`config.mk`:
```
export PLATFORM = asap7
export DESIGN_NAME = mem_arbiter
export DESIGN_NICKNAME = d
export VERILOG_FILES = /design/src/rtl/mem_pkg.sv /design/src/rtl/rr_arbiter2.sv /design/src/rtl/mem_arbiter.sv
export SDC_FILE = /design/constraint.sdc
export NUM_CORES = 1
export LEC_CHECK = 0
export ABC_AREA = 1
export BUFFER_PORTS_ARGS = -buffer_cell BUFx4_ASAP7_75t_R
export CORE_MARGIN = 1.5
export CORE_UTILIZATION = 25
export CORNER = BC
export CTS_CLUSTER_DIAMETER = 15
export DETAILED_ROUTE_END_ITERATION = 16
export GPL_ROUTABILITY_DRIVEN = 0
export PLACE_DENSITY = 0.5
export SYNTH_ARGS = -nofsm -noshare
export SYNTH_HDL_FRONTEND = slang
export SYNTH_HIERARCHICAL = 1
export SYNTH_MINIMUM_KEEP_SIZE = 0
export SYNTH_SLANG_ARGS = --single-unit
```
`constraint.sdc`:
```
# times in ps, capacitances in fF
create_clock -name clk -period 400 [get_ports clk]
set_clock_uncertainty 10 [all_clocks]
set_input_delay 0 -clock clk [delete_from_list [all_inputs] [get_ports clk]]
set_output_delay 0 -clock clk [all_outputs]
set_load 5 [all_outputs]
```
`src/rtl/mem_pkg.sv`:
```
`default_nettype none
// ============================================================================
// Module   : mem_pkg
// Purpose  : Memory-port control encodings and arbiter state type.
// Revision : 1.0 - initial release
// ============================================================================
package mem_pkg;

    localparam logic [1:0] c_WC_NONE = 2'b00;
    localparam logic [1:0] c_WC_HALF = 2'b01;
    localparam logic [1:0] c_WC_BYTE = 2'b10;
    localparam logic [1:0] c_WC_WORD = 2'b11;

    localparam logic [2:0] c_RC_NONE = 3'b000;
    localparam logic [2:0] c_RC_LW   = 3'b001;
    localparam logic [2:0] c_RC_LHU  = 3'b010;
    localparam logic [2:0] c_RC_LH   = 3'b011;
    localparam logic [2:0] c_RC_LBU  = 3'b100;
    localparam logic [2:0] c_RC_LB   = 3'b101;

    typedef enum logic [1:0] {
        IDLE   = 2'd0,
        ACCESS = 2'd1,
        RESP   = 2'd2
    } arb_state_t;

    function automatic logic is_load(input logic [2:0] rc);
        return (rc >= c_RC_LW) && (rc <= c_RC_LB);
    endfunction

endpackage
`default_nettype wire

```
`src/rtl/rr_arbiter2.sv`:
```
`default_nettype none
// ============================================================================
// Module   : rr_arbiter2
// Purpose  : Two-way round-robin arbiter; bit 0 = I-port, bit 1 = D-port.
// Revision : 1.0 - initial release
// ============================================================================
module rr_arbiter2 #(
    parameter int RESET_PRIO = 0
) (
    input  logic       clk,
    input  logic       rst,
    input  logic [1:0] i_req,
    input  logic       i_advance,
    output logic [1:0] o_grant
);

    logic r_prio;   // 0 favours the I-port on a tie, 1 favours the D-port

    always_comb begin
        o_grant = i_req;
        if (i_req == 2'b11) begin
            o_grant = r_prio ? 2'b10 : 2'b01;
        end
    end

    always_ff @(posedge clk or posedge rst) begin
        if (rst) begin
            r_prio <= (RESET_PRIO != 0);
        end else if (i_advance && (o_grant != 2'b00)) begin
            r_prio <= o_grant[0];
        end
    end

endmodule
`default_nettype wire

```
`src/rtl/mem_arbiter.sv`:
```
`default_nettype none
// ============================================================================
// Module   : mem_arbiter
// Purpose  : Shares one RAM port between instruction fetch and data access.
// Revision : 1.0 - initial release
// ============================================================================
module mem_arbiter
    import mem_pkg::*;
#(
    parameter int RESET_PRIO = 0
) (
    input  logic        clk,
    input  logic        rst,
    input  logic        i_req,
    input  logic [31:0] i_addr,
    output logic        i_ack,
    output logic [31:0] i_rdata,
    input  logic        d_req,
    input  logic [31:0] d_addr,
    input  logic [31:0] d_wdata,
    input  logic [1:0]  d_write_ctrl,
    input  logic [2:0]  d_read_ctrl,
    output logic        d_ack,
    output logic [31:0] d_rdata,
    output logic [31:0] mem_addr,
    output logic [31:0] mem_wdata,
    output logic [1:0]  mem_write_ctrl,
    output logic [2:0]  mem_read_ctrl,
    input  logic [31:0] mem_rdata,
    output logic        busy
);

    arb_state_t  r_state;
    arb_state_t  w_next;
    logic [1:0]  w_grant;
    logic        w_take;

    logic [31:0] r_addr;
    logic [31:0] r_wdata;
    logic [1:0]  r_wctrl;
    logic [2:0]  r_rctrl;
    logic        r_win_d;

    logic [31:0] w_addr;
    logic [31:0] w_wdata;
    logic [1:0]  w_wctrl;
    logic [2:0]  w_rctrl;

    assign w_take = (r_state == IDLE) && (i_req || d_req);

    rr_arbiter2 #(
        .RESET_PRIO (RESET_PRIO)
    ) u_rr (
        .clk       (clk),
        .rst       (rst),
        .i_req     ({d_req, i_req}),
        .i_advance (w_take),
        .o_grant   (w_grant)
    );

    // Request decode: a D-port no-op latches all-zero fields so the RAM bus stays idle.
    always_comb begin
        w_addr  = 32'd0;
        w_wdata = 32'd0;
        w_wctrl = c_WC_NONE;
        w_rctrl = c_RC_NONE;
        if (w_grant[0]) begin
            w_addr  = i_addr;
            w_rctrl = c_RC_LW;
        end else if (d_write_ctrl != c_WC_NONE) begin
            w_addr  = d_addr;
            w_wdata = d_wdata;
            w_wctrl = d_write_ctrl;
        end else if (is_load(d_read_ctrl)) begin
            w_addr  = d_addr;
            w_rctrl = d_read_ctrl;
        end
    end

    always_ff @(posedge clk or posedge rst) begin
        if (rst) begin
            r_addr  <= 32'd0;
            r_wdata <= 32'd0;
            r_wctrl <= c_WC_NONE;
            r_rctrl <= c_RC_NONE;
            r_win_d <= 1'b0;
        end else if (w_take) begin
            r_addr  <= w_addr;
            r_wdata <= w_wdata;
            r_wctrl <= w_wctrl;
            r_rctrl <= w_rctrl;
            r_win_d <= w_grant[1];
        end
    end

    always_ff @(posedge clk or posedge rst) begin
        if (rst) begin
            r_state <= IDLE;
        end else begin
            r_state <= w_next;
        end
    end

    always_comb begin
        w_next = r_state;
        case (r_state)
            IDLE:    w_next = w_take ? ACCESS : IDLE;
            ACCESS:  w_next = RESP;
            RESP:    w_next = IDLE;
            default: w_next = IDLE;
        endcase
    end

    // Bus is driven purely from state, so an async reset idles it at once.
    always_comb begin
        mem_addr       = 32'd0;
        mem_wdata      = 32'd0;
        mem_write_ctrl = c_WC_NONE;
        mem_read_ctrl  = c_RC_NONE;
        i_ack          = 1'b0;
        d_ack          = 1'b0;
        case (r_state)
            ACCESS: begin
                mem_addr       = r_addr;
                mem_wdata      = r_wdata;
                mem_write_ctrl = r_wctrl;
                mem_read_ctrl  = r_rctrl;
            end
            RESP: begin
                i_ack = ~r_win_d;
                d_ack = r_win_d;
            end
            default: ;
        endcase
    end

    assign busy = (r_state != IDLE);

    always_ff @(posedge clk or posedge rst) begin
        if (rst) begin
            i_rdata <= 32'd0;
            d_rdata <= 32'd0;
        end else if (r_state == ACCESS) begin
            if (r_win_d) begin
                d_rdata <= (r_rctrl != c_RC_NONE) ? mem_rdata : 32'd0;
            end else begin
                i_rdata <= mem_rdata;
            end
        end
    end

endmodule
`default_nettype wire

```
Word level (Yosys, flattened, before mapping)
Index checks and enable logic that the tools add are counted.

storage, ports and cells
  register bits after elaboration = 137
  bits of input ports = 137
  logic and storage cells = 47

operators by class
  order comparisons = 2
  equality and inequality tests = 3
  muxes and demuxes = 21
  bitwise gates (word level) = 1
  reductions and logical operators = 11

operators by type and width
  cell                  number
  $mux W32              8
  $mux W3               4
  $mux W2               5
  $reduce_bool A2 Y1    3
  $eq A2 B2 Y1 const B  2
  $pmux W2 S2           1
  $reduce_and A2 Y1     2
  $ge A3 B1 Y1 const B  1
  $le A3 B3 Y1 const B  1
  $logic_and A1 B1 Y1   3
  $mux W1               3
  $reduce_bool A3 Y1    1
  $eq A2 B1 Y1 const B  1
  $logic_not A2 Y1      1
  $logic_or A1 B1 Y1    1
  $not A1 Y1            1

Depth between registers and ports, before layout
Gate-level depths: netlist of run 1.

  depth after elaboration = 5
  depth in mapped cells = 9
  gate-level depth less buffers = 7

Hierarchy
Netlist of run 1, hierarchy kept.

by module, submodules not included
  module       times used  cells an instance  area an instance (um^2)  seq. area each (um^2)
  mem_arbiter  1           882                112.426                  51.555
  rr_arbiter2  1           12                 1.371                    0.379

Least setup slack after synthesis of run 1
OpenSTA, ideal clock, no wires.

  path type = register to register
  start point = reg r_state[0]
  end point = reg u_rr.r_prio
  setup time = 14.7 ps
  data arrival time = 186.4 ps
  setup slack = 188.8 ps
  cell stages (with the launch flop) = 9
  period minus slack after synthesis = 211.2 ps
  path through = DFFASRHQNx1 NAND2x2 NOR2x1 BUFx6f BUFx6f BUFx4f INVx1 NOR2x2 NOR2x2

on the way
  longest elaborated chain between the ends = 3

RTL lines
  what                      line                RTL
  start: declaration        mem_arbiter.sv:33   arb_state_t r_state;
  start signal: assignment  mem_arbiter.sv:100  r_state <= w_next;
  $logic_not A2 Y1          mem_arbiter.sv:49   assign w_take = (r_state == IDLE) && (i_req || d_req);
  $logic_and A1 B1 Y1       mem_arbiter.sv:49
  $logic_and A1 B1 Y1       rr_arbiter2.sv:29   end else if (i_advance && (o_grant != 2'b00)) begin
  end signal: assignment    rr_arbiter2.sv:28   r_prio <= (RESET_PRIO != 0);
  end signal: assignment    rr_arbiter2.sv:30   r_prio <= o_grant[0];
  end: declaration          rr_arbiter2.sv:17   logic r_prio;

No other way between the ends.
A chain may end at the register's enable or synchronous reset.

Worst setup path after layout of run 1
  start point = reg r_state[1]
  end point = reg r_wdata[24]

on the way
  longest elaborated chain between the ends = 2

RTL lines
  what                    line               RTL
  $logic_not A2 Y1        mem_arbiter.sv:49
  $logic_and A1 B1 Y1     mem_arbiter.sv:49
  end signal: assignment  mem_arbiter.sv:89  r_wdata <= w_wdata;
  end: declaration        mem_arbiter.sv:39  logic [31:0] r_wdata;

No other way between the ends.

==> results of run 1 <==
## layout make-up
cell class | instances | area, µm² | area share
well taps | 156 | 4.55 | 0.0225
multi-input cells | 503 | 48.6 | 0.241
clock inverters | 6 | 0.452 | 0.00224
flip-flops and latches | 137 | 51.9 | 0.257
clock buffers | 25 | 6.50 | 0.0322
repair buffers | 915 | 75.4 | 0.374
tie cells | 137 | 5.99 | 0.0297
inverters | 188 | 8.31 | 0.0412
## metrics by stage
| stage | setup slack [ps] | std cells |
|---|---|---|
| 6_report | 40.9 | 2067 |
| 5_1_grt | 39.5 | 2067 |
| 4_1_cts | 83.9 | 1731 |
| 3_5_place_dp | 97.4 | 1411 |
| 3_3_place_gp | 99.1 | 1411 |
| 2_1_floorplan | 136 | 1029 |
## layout by cell type, fill, tap and decap left out, drive strengths merged
cell / netlist / final
BUF: 64 / 940
INV: 188 / 194
DFFASRHQN: 137 / 137
TIEHI: 2 / 137
AND3: 103 / 103
NAND2: 75 / 75
OAI21: 67 / 67
NOR2: 66 / 66
AO21: 57 / 57
AND2: 55 / 55
AOI21: 34 / 34
OA21: 33 / 33
OAI22: 11 / 11
OR3: 1 / 1
NAND3: 1 / 1
## registers in the layout, indices dropped and copies added (netlist names)
name / count
d_rdata: 32
i_rdata: 32
r_addr: 32
r_rctrl: 3
r_state: 2
r_wctrl: 2
r_wdata: 32
r_win_d: 1
u_rr/r_prio: 1
## logic make-up after synthesis
| kind of cell | after synthesis | share of synthesized area |
|---|---|---|
| other cells | 2 | 0.000769 |
| compound gates | 202 | 0.191 |
| flops | 137 | 0.456 |
| buf+inv | 252 | 0.116 |
| simple gates | 301 | 0.236 |
## worst max-delay path by stage
stage / slack [ps] / to / cells past startpoint / from
3_5_place_dp: 97 / r_wdata[26] / 6 / r_state[1]
5_1_grt: 39 / r_wdata[23] / 8 / r_state[1]
6_report: 41 / r_wdata[24] / 8 / r_state[1]
3_3_place_gp: 99 / r_wdata[24] / 6 / r_state[1]
2_1_floorplan: 136 / d_rdata[0] / 1 / rst
4_1_cts: 84 / r_addr[1] / 7 / r_state[1]
## worst reg2reg max path: cells and delay by family (launching register included)
kind / cells / stage delay [ps]
AO/OA/AOI/OAI: 1 / 15
AND/OR/NAND/NOR: 3 / 173
flip-flops: 1 / 45
buffers and inverters: 4 / 109
## power groups by stage
stage / combinational (mW) / clock [mW] / sequential [mW]
floorplan: 1.52 / 0 / 0.967
detailed placement: 2.03 / 0 / 0.980
finish: 2.45 / 0.709 / 0.969
CTS: 2.27 / 0.723 / 0.971
global route: 2.56 / 0.739 / 0.982
global placement: 2.03 / 0 / 0.980
## metal layers
layer,up-vias,GRT usage
M7,-,0
M6,0,0
M5,0,0.0226
M4,121,0.0467
M3,609,0.128
M2,6178,0.153
M1,4629,-
==> results.md, run 1 <==
- The flow ran to the end, and the final reports show no timing, DRC or antenna violations.
- Clock tree synthesis selected as its root buffer the cell BUFx8.
- The total half-perimeter wirelength after legalization and detailed placement is 2380 µm.
- The final layout contains routed wiring with a total length of 3640 µm.
- The synthesis-stage register bit count is 137.
- The start point of the worst hold path is i_req.
- Dividing the detail-routed via count by the number of cells gives approximately 5.6.
- Post-CTS timing repair inserted 0 buffers for setup.
- The total count of hold-check failures in the final report is 0.
- The TritonCTS clock tree is built.
- For this run, the top clock speed supported by timing is 2780 MHz.
- Global routing finished with a remaining overflow of 0.
- The number of resized instances in the post-cts repair step is 0.
- The clock transition at the register clock pins on the worst setup and hold paths after CTS is roughly 11 ps.
- The first-pass GRT wire length is about 5200 µm.
- The max-capacitance violation count is 0.
- Of the cells placed in the final design, the portion with a size suffix greater than 1 is 0.547.
- The internal power of the cells totals between 2 and 2.5 mW.
- The worst reg2reg path startpoint is r_state[1].
- The final period demand of the worst path is 359 ps.
- The highest layer touched by signal routing is M5.
- The amount of wire on M3 after detailed routing is 1660 µm.
- Dividing the final minimum period by the clock period gives 0.898.
- The total number of yosys warnings is 33.
- By instance count, the cell type seen most on the critical path is BUFx2.
- Of all nets on the critical path, the largest fanout is 70.
- Summing every instance area after synthesis gives between 100 and 150 µm².
- Before antenna repair, the detailed router went through 4 iterations.
- The analysis attributes to cell leakage a power of 110 nW.
- The kind of cell with the highest combined delay on the critical path is simple AND/OR/NAND/NOR gates.
- Counting distinct cell types in the post-synthesis netlist gives 22.
- The share of total power dissipated in the clock network is 0.172.
- Setup repair after global routing left no endpoint under its margin.
- TritonCTS created 17 clock buffers.
- The number of sinks handled by clock tree synthesis is 137.
- For this run, the register share of the synthesized area comes to 0.456.
- The cell row count is between 70 and 80.
- The H-tree was split into 4 levels.
- The most common cell in the synthesized netlist is INVx1.
- The core region is 448 µm².
- STA classifies the critical path endpoint as a flip-flop.
- The combinational cell fraction of total power is 0.593.
- The width of the die is around 24 µm.
- Together, buffers and inverters on the worst path number 4.
- For this configuration, the core starts out at a cell density of 0.254.
- The post-detailed-placement cell area is approximately 150 µm².
- The finished cells cover roughly 200 µm².
- The worst hold endpoint is r_state[0].
- Of the total power, the share spent switching nets is 0.400.
- The wire length on M4 is between 400 and 500 µm.
- Summed over all instances, the cell type with the most area after synthesis is DFFASRHQNx1.
- In this run the power spent charging and discharging nets is roughly 1.7 mW.
- By count the netlist is led by INVx1, DFFASRHQNx1, AND3x1, NAND2x1, OAI21x1.
- The largest individual stage delay along the critical path comes from the cell BUFx3.
- Across all hold checks on the routed design, the worst slack comes to between 1 and 1.5 ps.
- After the last flow step, the layout net total stands at between 2000 and 2500.
- For this run, asynchronously set or reset flops after synthesis account for 1.00.
- After detailed routing, the wire length on M2 is about 1400 µm.
- The register-to-register path setup slack is around 40 ps.
- The antenna diode count is 0.
- For this design the top-level I/O count stands at roughly 270.
- STA puts the critical path data required time at around 440 ps.
- Of the total power, registers draw 0.235.
- Fill cells in the final layout number 2318.
- The final max-slew violation count came to 0.
- The endpoint identified for the worst register-to-register timing path is r_wdata[24].
- The cell depth of the worst hold path is 5.
- At the pin with the least slew margin, the transition time is ~180 ps.
- Sorting the synthesized cells by area gives the leading types as DFFASRHQNx1, AND3x1, INVx1.
- The count of input and output buffers is 272.
- The via count of the first global-routing pass is 9631.
- The area share of the leading cell type in the synthesized netlist is 0.456.
- Hold repair after CTS inserted 289 buffers.
- The total vias in the final route is about 12000.
- The min-delay analysis places its worst path in the category input port to flip-flop.
- Setup violations remaining at the end of the flow were counted as 0.
- For this run, the leading register cell type out of synthesis is DFFASRHQNx1.
- The signal on the critical path passes through BUFx3 > NAND2x2 > NOR2x2 > BUFx6f > AND2x2 > BUFx2 > AO21x1 > BUFx2.
- The largest vdd supply drop is 8.11 mV.
- The clock latency reported for the late side of the worst-skew pair is 61 ps.
- The cell depth of the worst flop-to-flop path is 8.
- In this run the remaining antenna-violating nets after routing total 0.
- After detailed routing, the average wire length per cell comes to 1.76 µm.
- The die covers approximately 590 µm².
- The stage delay of the slowest cell on the critical path is 48 ps.
- The worst endpoint data arrival time is approximately 400 ps.
- Entering global routing, the biggest net connects between 80 and 90 pins.
- The worst slew margin relative to its limit is 0.442.
- The gate count after technology mapping is between 800 and 900.
- From synthesis to final layout, the design area changed by 77.3%.
- The accumulated negative setup slack is 0 ps.
- The maximum clock insertion buffer count is 2.
- The initial DRC count is 203.
- Across every metal layer, demand over resource in global routing totals 0.0706.
- Power comes to approximately 4.1 mW.
- The power density over cell area is approximately 20000 nW/µm².
- The average size of a mapped cell is approximately 0.13 µm².
- After detailed routing, the number of remaining DRC violations is 0.
- The end-of-flow core utilization is 0.450.
- The category of the most critical setup path is flip-flop to flip-flop.
- The height of the die is around 24 µm.
- The launching element type of the critical path is a flip-flop.
(Power assumes the default switching activity.)
==> run 2, diff against run 1 <==
--- a/config.mk
+++ b/config.mk
@@ -7,13 +7,15 @@
 export LEC_CHECK = 0
 export ABC_AREA = 1
 export BUFFER_PORTS_ARGS = -buffer_cell BUFx4_ASAP7_75t_R
+export CELL_PAD_IN_SITES_DETAIL_PLACEMENT = 0
+export CELL_PAD_IN_SITES_GLOBAL_PLACEMENT = 1
 export CORE_MARGIN = 1.5
 export CORE_UTILIZATION = 25
 export CORNER = BC
 export CTS_CLUSTER_DIAMETER = 15
 export DETAILED_ROUTE_END_ITERATION = 16
 export GPL_ROUTABILITY_DRIVEN = 0
-export PLACE_DENSITY = 0.5
+export PLACE_DENSITY = 0.57
 export SYNTH_ARGS = -nofsm -noshare
 export SYNTH_HDL_FRONTEND = slang
 export SYNTH_HIERARCHICAL = 1
==> run 2 against run 1 <==
Effect of this change: via count down 2.4%; maximum frequency increased by 19%; core utilization about the same; first-iteration DRC count is 48% lower; cell count shrank 0.24%; worst hold slack better by 1.8 ps; register-to-register slack improved by 57 ps; count of clock-buffer cells in the layout down 2; wire length increased by 1.6%; global-route usage rose by 0.20 points; clock power increased by 3.0%; largest power group unchanged; highest routed layer unchanged.
==> results.md, run 2 (synthesized netlist as in run 1, its figures left out) <==
- The amount of wire on M3 after detailed routing is 1690 µm (was 1660 µm).
- The clock latency reported for the late side of the worst-skew pair is 59 ps (was 61 ps).
- The worst path required time is 434 ps (was 444 ps).
- The TritonCTS clock tree was built (unchanged).
- The static leakage came to 110 nW (about the same).
- The power density over cell area is 20500 nW/µm² (about the same).
- The sum of overflow across all layers after global routing came to 0 (unchanged).
- Unrepaired setup endpoints after global routing: false (unchanged).
- The number of placed cells counting well taps is 1408 (was 1411).
- The total half-perimeter wirelength after legalization and detailed placement was 2440 µm (was 2380 µm).
- The number of sinks handled by clock tree synthesis is 137 (unchanged).
- The cell row count is 78 (unchanged).
- The starting utilization of the core area is 0.254 (unchanged).
- The count of endpoints failing setup in the final report is 0 (unchanged).
- The detailed-routing iteration count for the pre-antenna-repair pass is 4 (unchanged).
- The per-cell routed wire length is 1.79 µm (was 1.76 µm).
- The core footprint is 448 µm² (unchanged).
- The overall power after layout is 4.14 mW (was 4.13 mW).
- The wire length on M2 is 1500 µm (was 1400 µm).
- The die outline area came to 592 µm² (unchanged).
- The buffer count from post-CTS setup fixing is 0 (unchanged).
- The most common cell after layout, fill and taps aside is BUFx2 (unchanged).
- The accumulated negative setup slack is 0 ps (unchanged).
- The worst endpoint data arrival time is 336 ps (was 403 ps).
- The antenna diode count is 0 (unchanged).
- The global-route usage over all layers is 0.0726 (was 0.0706).
- The hold slack is 3.00 ps (was 1.16 ps).
- The category of the most critical setup path is flip-flop to flip-flop (unchanged).
- The maximum level of the CTS H-tree is 4 (unchanged).
- Most used cells in the layout excluding fill and tap cells: BUFx2, BUFx4, INVx1, DFFASRHQNx1, TIEHIx1 (unchanged).
- Status: complete, no violations (unchanged).
- The number of buffers inserted for hold repair after clock tree synthesis is 292 (was 289).
- The initial DRC count was 106 (was 203).
- The final worst-path setup slack is 97.6 ps (was 40.9 ps).
- The worst-case setup slack after placement is 115 ps (was 97.4 ps).
- The largest vdd supply drop is 9.56 mV (was 8.11 mV).
- The maximum number of pins on one net before global-route repair came to 70 (was 87).
- The total length of routed wires is 3700 µm (was 3640 µm).
- The count of antenna-violating nets left after detailed routing came to 0 (unchanged).
- The filler cell count in the final layout was 2421 (was 2318).
- The fraction of layout instances using a drive strength above 1 is 0.546 (was 0.547).
- The height of the die is 24.3 µm (unchanged).
- The via count of the first global-routing pass is 9605 (was 9631).
- The maximum clock frequency is 3310 MHz (was 2780 MHz).
- The final max-slew violation count is 0 (unchanged).
- The pin slew with the least headroom to its limit is 208 ps (was 178 ps).
- The launching element type of the critical path is a flip-flop (unchanged).
- The max-capacitance violation count is 0 (unchanged).
- The total DRC errors in the routed layout is 0 (unchanged).
- The cell depth of the worst flop-to-flop path is 6 (was 8).
- The maximum clock insertion buffer count is 2 (unchanged).
- The width of the die is 24.3 µm (unchanged).
- List of cells traversed by the critical path: NOR2x2 > NAND2x2 > BUFx6f > NAND2x1 > OAI21x1 > BUFx2 (was BUFx3 > NAND2x2 > NOR2x2 > BUFx6f > AND2x2 > BUFx2 > AO21x1 > BUFx2).
- The first-pass GRT wire length was 5380 µm (was 5240 µm).
- The path class of the lowest-slack min-delay path is input port to flip-flop (unchanged).
- The clock root buffer is BUFx8 (unchanged).
- The clock transition at the register clock pins on the worst setup and hold paths after CTS is 10 ps (was 11 ps).
- The wire length on M4 came to 357 µm (was 431 µm).
- The vias per cell is 5.46 (was 5.58).
- The cell depth of the worst hold path is 7 (was 5).
- The count of input and output buffers came to 272 (unchanged).
- The final non-filler cell total came to 2062 (was 2067).
- The number of nets in the layout is 2031 (was 2036).
- The top-level port count was 273 (unchanged).
- The number of buffers inserted during clock tree synthesis was 17 (unchanged).
- The area added between synthesis and finish is 77.1% (was 77.3%).
- The worst-path cell with the longest stage delay is NAND2x2 (was BUFx3).
- The total count of hold-check failures in the final report is 0 (unchanged).
- The total vias in the final route is 11300 (was 11500).
- The final period demand of the worst path is 302 ps (was 359 ps).
- The number of resized instances in the post-cts repair step came to 0 (unchanged).
- The sort of element at the end of the critical path is a flip-flop (unchanged).
- The worst slew margin relative to its limit is 0.349 (was 0.442).
- The highest fanout seen on the critical path is 35 (was 70).
- The portion of the clock cycle consumed by the worst path in the final layout is 0.756 (was 0.898).
- The stage delay of the slowest cell on the critical path came to 78 ps (was 48 ps).
==> run 2: cell types whose count changed in the layout (fill, tap and decap cells not counted), sizes merged <==
cell / delta
BUF: -7
INV: +2
==> run 2: layout make-up <==
class                   instances  area, µm²  area share
tie cells                     137       5.99      0.0297
repair buffers                910       75.0       0.372
flip-flops and latches        137       51.9       0.258
inverters                     188       8.31      0.0412
multi-input cells             503       48.6       0.241
well taps                     156       4.55      0.0226
clock inverters                 8      0.700     0.00347
clock buffers                  23       6.47      0.0321
==> run 2: metrics by stage <==
step,util,cell area [µm²]
6_report,0.450,202
5_1_grt,0.450,202
4_1_cts,0.396,177
3_5_place_dp,0.332,149
3_3_place_gp,0.332,149
2_1_floorplan,-,120
==> run 2: worst paths after layout <==
check	end	slack, ps	startpoint
min	r_rctrl[2]	3	i_req
max	d_rdata[26]	98	r_state[0]
max in group asynchronous	d_rdata[27]	291	rst
min in group asynchronous	u_rr/r_prio	9	rst
max reg2reg	d_rdata[26]	98	r_state[0]
min reg2reg	i_rdata[20]	38	i_rdata[20]
==> run 2: power breakdown <==
| part | internal [mW] | total [mW] | switching (mW) |
|---|---|---|---|
| combinational | 1.15 | 2.45 | 1.30 |
| clock | 0.471 | 0.730 | 0.259 |
| sequential | 0.860 | 0.963 | 0.103 |
| total | 2.48 | 4.14 | 1.66 |
==> run 2: critical path, delay by kind of cell (launching register included) <==
family                 cells  cell delay, ps
AO/OA/AOI/OAI              1               7
buffers and inverters      2              51
flip-flops                 1              61
AND/OR/NAND/NOR            3             144
==> run 2: routing by layer <==
metal,vias to the layer above,GRT usage,part of all wire
M2,5998,0.163,0.41
M3,518,0.133,0.46
M4,124,0.0374,0.097
M7,-,0,0
M5,0,0.0258,0.042
M6,0,0,0
M1,4619,-,-
==> run 3, diff against run 2 <==
==> constraint.sdc (replaced) <==
# times in ps, capacitances in fF
create_clock -name clk -period 310 [get_ports clk]
set_clock_uncertainty 10 [all_clocks]
set_input_delay 0 -clock clk [delete_from_list [all_inputs] [get_ports clk]]
set_output_delay 0 -clock clk [all_outputs]
set_load 5 [all_outputs]
==> run 3 against run 2 <==
Effect of this change: core utilization grew 0.19 points; flip-flop and latch count is the same; die area is the same; worst hold slack lost 0.43 ps; non-clock buffer count grew 8; combinational power grew 29%; wire length grew 0.81%; sequential share of layout area shrank 0.11 points; critical endpoint is now r_wdata[23]; register-to-register slack lost 64 ps; design area grew 0.42%; largest power group unchanged; power grew 29%.
==> results.md, run 3 (synthesized netlist as in run 1, its figures left out) <==
- Status: complete, no violations (unchanged).
- Most used cells in the layout excluding fill and tap cells: BUFx2, BUFx4, INVx1, DFFASRHQNx1, TIEHIx1 (unchanged).
- The vias per cell is 5.54 (was 5.46).
- The worst endpoint data arrival time is 320 ps (was 336 ps).
- The fraction of layout instances using a drive strength above 1 was 0.548 (was 0.546).
- The category of the most critical setup path is flip-flop to flip-flop (unchanged).
- The worst-case setup slack after placement was 87.9 ps (was 115 ps).
- The total DRC errors in the routed layout was 0 (unchanged).
- The final max-slew violation count is 0 (unchanged).
- The detailed-routing iteration count for the pre-antenna-repair pass is 3 (was 4).
- The pin slew with the least headroom to its limit is 143 ps (was 208 ps).
- The worst path required time is 354 ps (was 434 ps).
- The total length of routed wires was 3730 µm (was 3700 µm).
- The worst slew margin relative to its limit came to 0.554 (was 0.349).
- The footprint of the multi-input gates is 48.6 µm² (unchanged).
- The switching power is 2.15 mW (was 1.66 mW).
- The fraction of power consumed by sequential logic is 0.232 (was 0.233).
- The number of nets in the layout is 2039 (was 2031).
- The clock root buffer is BUFx8 (unchanged).
- The combinational cell fraction of total power was 0.592 (was 0.591).
- The total count of hold-check failures in the final report is 0 (unchanged).
- The sum of overflow across all layers after global routing is 0 (unchanged).
- The maximum number of pins on one net before global-route repair is 70 (unchanged).
- The maximum level of the CTS H-tree came to 4 (unchanged).
- The height of the die is 24.3 µm (unchanged).
- The core footprint is 448 µm² (unchanged).
- The sort of element at the end of the critical path is a flip-flop (unchanged).
- The max-capacitance violation count is 0 (unchanged).
- The die outline area is 592 µm² (unchanged).
- The launching element type of the critical path is a flip-flop (unchanged).
- The internal power came to 3.21 mW (was 2.48 mW).
- The path class of the lowest-slack min-delay path was input port to flip-flop (unchanged).
- The area added between synthesis and finish is 77.8% (was 77.1%).
- The antenna diode count is 0 (unchanged).
- The register-to-register path setup slack was 34 ps (was 98 ps).
- The highest fanout seen on the critical path is 63 (was 35).
- The clock latency reported for the late side of the worst-skew pair is 60 ps (was 59 ps).
- The final worst-path setup slack was 34.1 ps (was 97.6 ps).
- The via count of the first global-routing pass was 9742 (was 9605).
- The top-level port count was 273 (unchanged).
- The cell row count came to 78 (unchanged).
- The number of sinks handled by clock tree synthesis is 137 (unchanged).
- The largest vdd supply drop is 10.8 mV (was 9.56 mV).
- The per-cell routed wire length is 1.80 µm (was 1.79 µm).
- The filler cell count in the final layout is 2483 (was 2421).
- The count of antenna-violating nets left after detailed routing is 0 (unchanged).
- The initial DRC count is 197 (was 106).
- The summed area of non-filler cells in the final layout came to 202 µm² (about the same).
- The area taken by flip-flops and latches is 51.9 µm² (unchanged).
- The first-pass GRT wire length is 5410 µm (was 5380 µm).
- The most common cell after layout, fill and taps aside is BUFx2 (unchanged).
- The switching share of power came to 0.401 (about the same).
- The total vias in the final route is 11500 (was 11300).
- The final period demand of the worst path came to 276 ps (was 302 ps).
- The maximum clock insertion buffer count is 2 (unchanged).
- The power density over cell area is 26500 nW/µm² (was 20500 nW/µm²).
- The portion of the clock cycle consumed by the worst path in the final layout is 0.890 (was 0.756).
- Unrepaired setup endpoints after global routing: false (unchanged).
- The post-detailed-placement cell area is 150 µm² (was 149 µm²).
- The maximum clock frequency was 3620 MHz (was 3310 MHz).
- The static leakage was 110 nW (about the same).
- The accumulated negative setup slack is 0 ps (unchanged).
- The count of input and output buffers was 272 (unchanged).
- The clock transition at the register clock pins on the worst setup and hold paths after CTS came to 10 ps (about the same).
- The TritonCTS clock tree was built (unchanged).
- The hold slack came to 2.56 ps (was 3.00 ps).
- The count of endpoints failing setup in the final report came to 0 (unchanged).
- The total half-perimeter wirelength after legalization and detailed placement is 2470 µm (was 2440 µm).
- The width of the die is 24.3 µm (unchanged).
- The relative contribution of the clock network to total power is 0.175 (was 0.176).
- The starting utilization of the core area is 0.254 (unchanged).
- The number of buffers inserted during clock tree synthesis is 17 (unchanged).
- The final non-filler cell total was 2071 (was 2062).
- The number of placed cells counting well taps came to 1414 (was 1408).
- The global-route usage over all layers is 0.0730 (was 0.0726).
-- run 3: cell count changes in the layout (fill, tap and decap cells not counted) --
cell     previous run  this run
BUFx12              2         3
BUFx16f            17        16
BUFx2             623       627
BUFx6f              4        11
BUFx8               5         3
INVx3               5         7
INVx4               2         0
-- run 3: final timing paths --
kind | from | to | depth (start not counted)
worst min-delay path | d_wdata[8] | r_wdata[8] | 8
max in group asynchronous | rst | r_addr[11] | 8
worst max-delay path | r_state[0] | r_wdata[23] | 7
worst min register to register | i_rdata[13] | i_rdata[13] | 2
worst max register to register | r_state[0] | r_wdata[23] | 7
min in group asynchronous | rst | u_rr/r_prio | 8
-- run 3: cell type report --
cell class | count | area share
timing repair buffer | 918 | 0.375
sequential | 137 | 0.257
multi-input combinational | 503 | 0.240
inverter | 188 | 0.0411
clock buffer | 24 | 0.0321
tie | 137 | 0.0296
tap | 156 | 0.0225
clock inverter | 8 | 0.00331
-- run 3: metal layers --
metal / vias up / GRT usage / wire length (µm)
M2: 6153 / 0.164 / 1460
M5: 0 / 0.0231 / 144
M4: 128 / 0.0377 / 391
M7: - / 0 / 0
M3: 549 / 0.136 / 1730
M6: 0 / 0 / 0
M1: 4636 / - / -
-- run 3: worst max-delay path, cell delays in order (launching register included) --
cell and delay [ps]:
DFFASRHQNx1 62, NAND2x2 21, NOR2x2 25, BUFx6f 28, AND2x2 39, BUFx2 14
AO21x1 14, BUFx2 13
-- run 3: stage by stage --
| step | total power [mW] | util |
|---|---|---|
| finish | 5.36 | 0.452 |
| global route | 5.57 | 0.452 |
| CTS | 5.15 | 0.398 |
| detailed placement | 3.91 | 0.334 |
| global placement | 3.91 | 0.334 |
| floorplan | 3.21 | - |
-- run 3: power groups by stage --
stage          sequential [mW]  clock (mW)  combinational [mW]
2_1_floorplan             1.25           0                1.97
3_3_place_gp              1.26           0                2.65
3_5_place_dp              1.26           0                2.65
4_1_cts                   1.25       0.957                2.95
5_1_grt                   1.26       0.978                3.33
6_report                  1.25       0.939                3.17
-- run 3: what timing repair did --
item | in CTS | in global routing
endpoints found under the hold margin | 189 | 122
gates resized for setup | 0 | 0
setup buffers | 0 | 0
hold buffers | 293 | 332
